## src/rtl/subtrator_pkg.sv

```systemverilog
// Shared types and constants for the bit-serial two's-complement subtractor.
package subtrator_pkg;

  localparam int LARGURA_PADRAO = 8;

  typedef enum logic {
    OCIOSO  = 1'b0,
    CALCULA = 1'b1
  } estado_t;

endpackage

```

## src/rtl/celula_subtratora.sv

```systemverilog
// One-bit full-adder cell; subtraction comes from feeding it ~B with carry-in 1.
module celula_subtratora (
  input  logic a_i,
  input  logic b_i,
  input  logic c_i,
  output logic s_o,
  output logic c_o
);

  assign s_o = a_i ^ b_i ^ c_i;
  assign c_o = (a_i & b_i) | (a_i & c_i) | (b_i & c_i);

endmodule

```

## src/rtl/subtrator_serial.sv

```systemverilog
// Bit-serial subtractor: Resultado = Entrada1 - Entrada2, one bit per cycle, LSB first.
// Define SUBTRATOR_SERIAL_FLAGS_EN to build the Overflow/Zero/Negativo flag registers.
module subtrator_serial
  import subtrator_pkg::*;
#(
  parameter int LARGURA = LARGURA_PADRAO
) (
  input  logic                      Clock,
  input  logic                      Reset_n,
  input  logic                      Inicio,
  input  logic signed [LARGURA-1:0] Entrada1,
  input  logic signed [LARGURA-1:0] Entrada2,
  output logic signed [LARGURA-1:0] Resultado,
  output logic                      Valido,
  output logic                      Ocupado,
  output logic                      Overflow,
  output logic                      Zero,
  output logic                      Negativo
);

  localparam int CW = $clog2(LARGURA + 1);
  localparam logic [CW-1:0] ULTIMO = CW'(LARGURA - 1);

  estado_t            estado_q;
  logic [LARGURA-1:0] a_q;
  logic [LARGURA-1:0] b_q;
  logic [LARGURA-1:0] parcial_q;
  logic [LARGURA-1:0] resultado_q;
  logic [CW-1:0]      cont_q;
  logic               carry_q;
  logic               valido_q;

  logic               soma_d;
  logic               carry_d;
  logic [LARGURA-1:0] parcial_d;

`ifdef SUBTRATOR_SERIAL_FLAGS_EN
  logic overflow_q;
  logic zero_q;
  logic negativo_q;
`endif

  celula_subtratora u_celula (
    .a_i (a_q[0]),
    .b_i (b_q[0]),
    .c_i (carry_q),
    .s_o (soma_d),
    .c_o (carry_d)
  );

  // New sum bit enters at the MSB, so after LARGURA steps bit 0 lands in position 0.
  assign parcial_d = {soma_d, parcial_q[LARGURA-1:1]};

  always_ff @(posedge Clock or negedge Reset_n) begin
    if (!Reset_n) begin
      estado_q    <= OCIOSO;
      a_q         <= '0;
      b_q         <= '0;
      parcial_q   <= '0;
      resultado_q <= '0;
      cont_q      <= '0;
      carry_q     <= 1'b0;
      valido_q    <= 1'b0;
`ifdef SUBTRATOR_SERIAL_FLAGS_EN
      overflow_q  <= 1'b0;
      zero_q      <= 1'b0;
      negativo_q  <= 1'b0;
`endif
    end else begin
      valido_q <= 1'b0;
      case (estado_q)
        OCIOSO: begin
          if (Inicio) begin
            a_q      <= Entrada1;
            b_q      <= ~Entrada2;
            carry_q  <= 1'b1;
            cont_q   <= '0;
            estado_q <= CALCULA;
          end
        end
        CALCULA: begin
          a_q       <= a_q >> 1;
          b_q       <= b_q >> 1;
          carry_q   <= carry_d;
          parcial_q <= parcial_d;
          cont_q    <= cont_q + 1'b1;
          if (cont_q == ULTIMO) begin
            resultado_q <= parcial_d;
            valido_q    <= 1'b1;
            estado_q    <= OCIOSO;
`ifdef SUBTRATOR_SERIAL_FLAGS_EN
            // On the MSB step carry_q is the carry into the MSB, carry_d the carry out.
            overflow_q  <= carry_q ^ carry_d;
            zero_q      <= (parcial_d == '0);
            negativo_q  <= soma_d;
`endif
          end
        end
        default: estado_q <= OCIOSO;
      endcase
    end
  end

  assign Resultado = resultado_q;
  assign Valido    = valido_q;
  assign Ocupado   = (estado_q == CALCULA);

`ifdef SUBTRATOR_SERIAL_FLAGS_EN
  assign Overflow = overflow_q;
  assign Zero     = zero_q;
  assign Negativo = negativo_q;
`else
  assign Overflow = 1'b0;
  assign Zero     = 1'b0;
  assign Negativo = 1'b0;
`endif

endmodule

```

## config.mk

```make
export PLATFORM = ihp-sg13g2
export DESIGN_NAME = subtrator_serial
export DESIGN_NICKNAME = d
export VERILOG_FILES = /design/src/rtl/subtrator_pkg.sv /design/src/rtl/celula_subtratora.sv /design/src/rtl/subtrator_serial.sv
export SDC_FILE = /design/constraint.sdc
export NUM_CORES = 1
export LEC_CHECK = 0
export ABC_AREA = 1
export BUFFER_PORTS_ARGS = -buffer_cell sg13g2_buf_4
export CAP_MARGIN = 20
export CORE_AREA = 20 20 90 110
export DETAILED_ROUTE_END_ITERATION = 8
export DIE_AREA = 0 0 110 130
export PLACE_DENSITY = 0.83
export SLEW_MARGIN = 20
export SYNTH_ARGS = -nofsm -noshare
export SYNTH_HDL_FRONTEND = slang
export SYNTH_SLANG_ARGS = --single-unit
export TNS_END_PERCENT = 50
```

## constraint.sdc

```tcl
create_clock -name Clock -period 1.2 [get_ports Clock]
set_clock_uncertainty 0.15 [all_clocks]
set_input_delay 0.12 -clock Clock [delete_from_list [all_inputs] [get_ports Clock]]
set_output_delay 0.12 -clock Clock [all_outputs]
set_load 0.03 [all_outputs]
```

==> impl_table.tex <==
\begin{tabular}{lr}
\hline
Metric & Value \\
\hline
\multicolumn{2}{l}{\textbf{Synth}} \\
Proportion of synthesized chip area in sequential cells & 63.3\% \\
Warning count from the yosys run & 1 \\
Area share of the largest cell type after synthesis & 63.3\% \\
Avg Cell Area, Syn & 18.7 µm² \\
Netlist Area Pre-Place & 2940 µm² \\
Area contributors post-synth & sg13g2\_dfrbpq\_1 63\%, sg13g2\_nand2\_1 9.9\%, sg13g2\_o21ai\_1 5.9\% \\
Cell type with the highest aggregate area in the netlist & sg13g2\_dfrbpq\_1 \\
Commonest cells post-synth & 40 x sg13g2\_nand2\_1, 38 x sg13g2\_dfrbpq\_1, 19 x sg13g2\_o21ai\_1, 15 x sg13g2\_inv\_1, 14 x sg13g2\_a22oi\_1 \\
Most numerous cell in the Yosys netlist & sg13g2\_nand2\_1 \\
Post-synthesis cell count & 157 \\
Synth Register Bits & 38 \\
Number of distinct library cell variants in the gate-level netlist after synthesis & 19 \\
Post-synth top flop & sg13g2\_dfrbpq\_1 \\
\multicolumn{2}{l}{\textbf{Clock tree}} \\
Clock latency on the worst-skew pair & 220 ps \\
Clock slew at reported path FFs & 40 ps \\
Setup repair bufs after CTS & 0 \\
Htree depth & 3 \\
Root buf cell & sg13g2\_buf\_4 \\
Total number of clock tree sinks & 38 \\
Number of CTS-inserted buffers & 9 \\
Maximum count of clock buffers along a single path & 2 \\
TritonCTS clock tree & built \\
\multicolumn{2}{l}{\textbf{Final layout}} \\
Area Overhead vs Synth & 30.0\% \\
Ant. Diodes & 0 \\
Non-filler cells in the finished layout & 224 \\
Core utilization of the finished layout & 63.2\% \\
Fill cell total of the finished layout & 287 \\
Share of final-layout standard cells stronger than drive strength 1 & 19.6\% \\
Sequential Area & 1860 µm² \\
Area occupied by multi-input gates & 871 µm² \\
Final layout net count & 243 \\
\multicolumn{2}{l}{\textbf{Drt}} \\
Post-detailed-route wirelength per cell & 23.3 µm \\
Vias/cell & 5.47 \\
Total iterations of the first detailed-routing run & 4 \\
Count of unresolved DRC violations after routing & 0 \\
Post-DRT Antenna Nets & 0 \\
Total length of routed wires & 5230 µm \\
Via Count & 1,226 \\
DR iter-0 viols & 86 \\
\multicolumn{2}{l}{\textbf{Setup path}} \\
Cells traversed along the worst timing path & buf\_2 > nand3b\_1 > buf\_1 > nand2\_1 > nand2\_1 \\
Delay contributed by the slowest stage of the critical path & 310 ps \\
Most frequent cell on the critical path & sg13g2\_nand2\_1 \\
Top fanout value on the critical path & 8 \\
Data arrival time of the worst path & 1080 ps \\
Data required time of the worst path & 1150 ps \\
Crit path max-delay family & buffers and inverters \\
Cell type of the slowest stage on the worst timing path & sg13g2\_dfrbpq\_1 \\
Crit path capture type & register \\
Element type at the critical path start & register \\
Buffers \& Inverters on Critical Path & 2 \\
Worst Setup Path Type & register to register \\
\multicolumn{2}{l}{\textbf{STA}} \\
Final TNS setup & 0 ps \\
Max-slew violation count & 0 \\
Max transition margin & 91.1\% \\
Max-fanout violation count & 0 \\
Slew of the pin with the lowest slew margin & 224 ps \\
Final hold violation count & 0 \\
Maximum clock frequency & 885 MHz \\
Crit share post-route & 94.1\% \\
Crit path time final & 1130 ps \\
WHS & 143 ps \\
Setup violators final & 0 \\
Unrepaired setup endpoints after global routing & false \\
\multicolumn{2}{l}{\textbf{Global route}} \\
Antenna violations before repair & 0 \\
Residual overflow from global routing & 0 \\
Number of global-route vias before repair & 1,255 \\
All-layer global routing usage & 5.28\% \\
Global-route wire length before repair & 8240 µm \\
Pin count of the biggest net entering global routing & 9 \\
\multicolumn{2}{l}{\textbf{Placement}} \\
Total half-perimeter wirelength after legalization and detailed placement & 3610 µm \\
Placer congestion estimate & 0.524 \\
Number of buffers added on ports & 28 \\
Post-placement cell count & 195 \\
\multicolumn{2}{l}{\textbf{Pwr}} \\
Peak supply drop & 0.00535 V \\
Leakage power figure & 170 nW \\
Cell Pwr Density & 1070 nW/µm² \\
\multicolumn{2}{l}{\textbf{Floorplan}} \\
Initial Utilization & 48.6\% \\
N\_taps & 0 \\
Area enclosed by the die boundary & 14,300 µm² \\
Count of standard-cell rows & 23 \\
Number of ports placed on the die boundary & 32 \\
Floorplan Core Area & 6050 µm² \\
Die height & 130 µm \\
Die W & 110 µm \\
\multicolumn{2}{l}{\textbf{Job}} \\
Max capacitance violation total & 0 \\
\multicolumn{2}{l}{\textbf{Run status}} \\
Outcome & complete, no violations \\
\multicolumn{2}{l}{\textbf{Min path}} \\
Worst min path class & register to register \\
\hline
\end{tabular}
## metal layers
metal | wire, µm | global-route usage (%)
Metal5 | 0 | 0
Metal4 | 93 | 0
Metal3 | 2110 | 7.45
Metal2 | 3030 | 14.6
## kinds of logic (layout without fill, tap and decap cells)
logic type	count (synthesis)	in the layout	synth area share (%)
simple gates	50	50	13.3
compound gates	36	36	11.9
flops	38	38	63.3
xor+xnor	1	1	0.493
other cells	1	3	0.247
mux	6	6	3.70
buf+inv	25	90	7.03
## where the power goes
part           switching (mW)  internal [mW]  total, mW
clock network           0.268          0.279      0.547
logic                   0.485          0.443      0.929
registers               0.208           2.39       2.60
## final cells by class
type | count | share of cell area [%]
clock buffers | 9 | 3.42
clock inverters | 2 | 0.285
inverters | 16 | 2.61
multi-input cells | 93 | 22.8
flip-flops and latches | 38 | 48.7
tie cells | 3 | 0.569
repair buffers | 63 | 21.7
## final timing paths
path                              start  cells past startpoint  slack [ps]      endpoint
hold reg to reg            Resultado[5]                      2         140  Resultado[5]
max in group asynchronous       Reset_n                      3         290     cont_q[0]
setup reg to reg                Ocupado                      5          70  Resultado[7]
hold / removal             Resultado[5]                      2         140  Resultado[5]
setup / recovery                Ocupado                      5          70  Resultado[7]
min in group asynchronous       Reset_n                      2         320        b_q[5]
## tightest hold or removal path: stages (launching register included)
cell,delay [ps]
sg13g2_dfrbpq_1,180
sg13g2_nand2_1,40
sg13g2_nand2_1,40
## state kept, by name (all words and copies together) (netlist names)
| register | count |
|---|---|
| Valido | 1 |
| a_q | 8 |
| Resultado | 8 |
| b_q | 8 |
| carry_q | 1 |
| parcial_q | 7 |
| Ocupado | 1 |
| cont_q | 4 |
## placed cells by master (no fill, tap or decap), types with 2 or more instances in the layout
cell,instances
sg13g2_nor2_1,4
sg13g2_tielo,3
sg13g2_nand3_1,2
sg13g2_nand2_1,40
sg13g2_buf_1,14
sg13g2_dlygate4sd3_1,18
sg13g2_o21ai_1,19
sg13g2_a22oi_1,14
sg13g2_mux2_1,6
sg13g2_a21oi_1,3
sg13g2_dfrbpq_1,38
sg13g2_buf_4,37
sg13g2_buf_2,3
sg13g2_inv_1,17
## metrics by stage
stage | cell area (µm²) | power [mW] | setup WS, ps
final | 3820 | 4.08 | 70.7
after global routing | 3820 | 4.26 | 5.20
after CTS | 3820 | 4.08 | 79.8
after detailed placement | 3390 | 3.50 | 91.7
after global placement | 3390 | 3.46 | 125
after floorplan | 2960 | 3.17 | 89.5
## timing repair
action / 4_1_cts / 5_1_grt
endpoints found under the setup margin: 0 / 2
hold buffers: 18 / 0
gates resized for setup: 0 / 1
endpoints found under the hold margin: 17 / 0
Power figures use the tool's default switching activity.
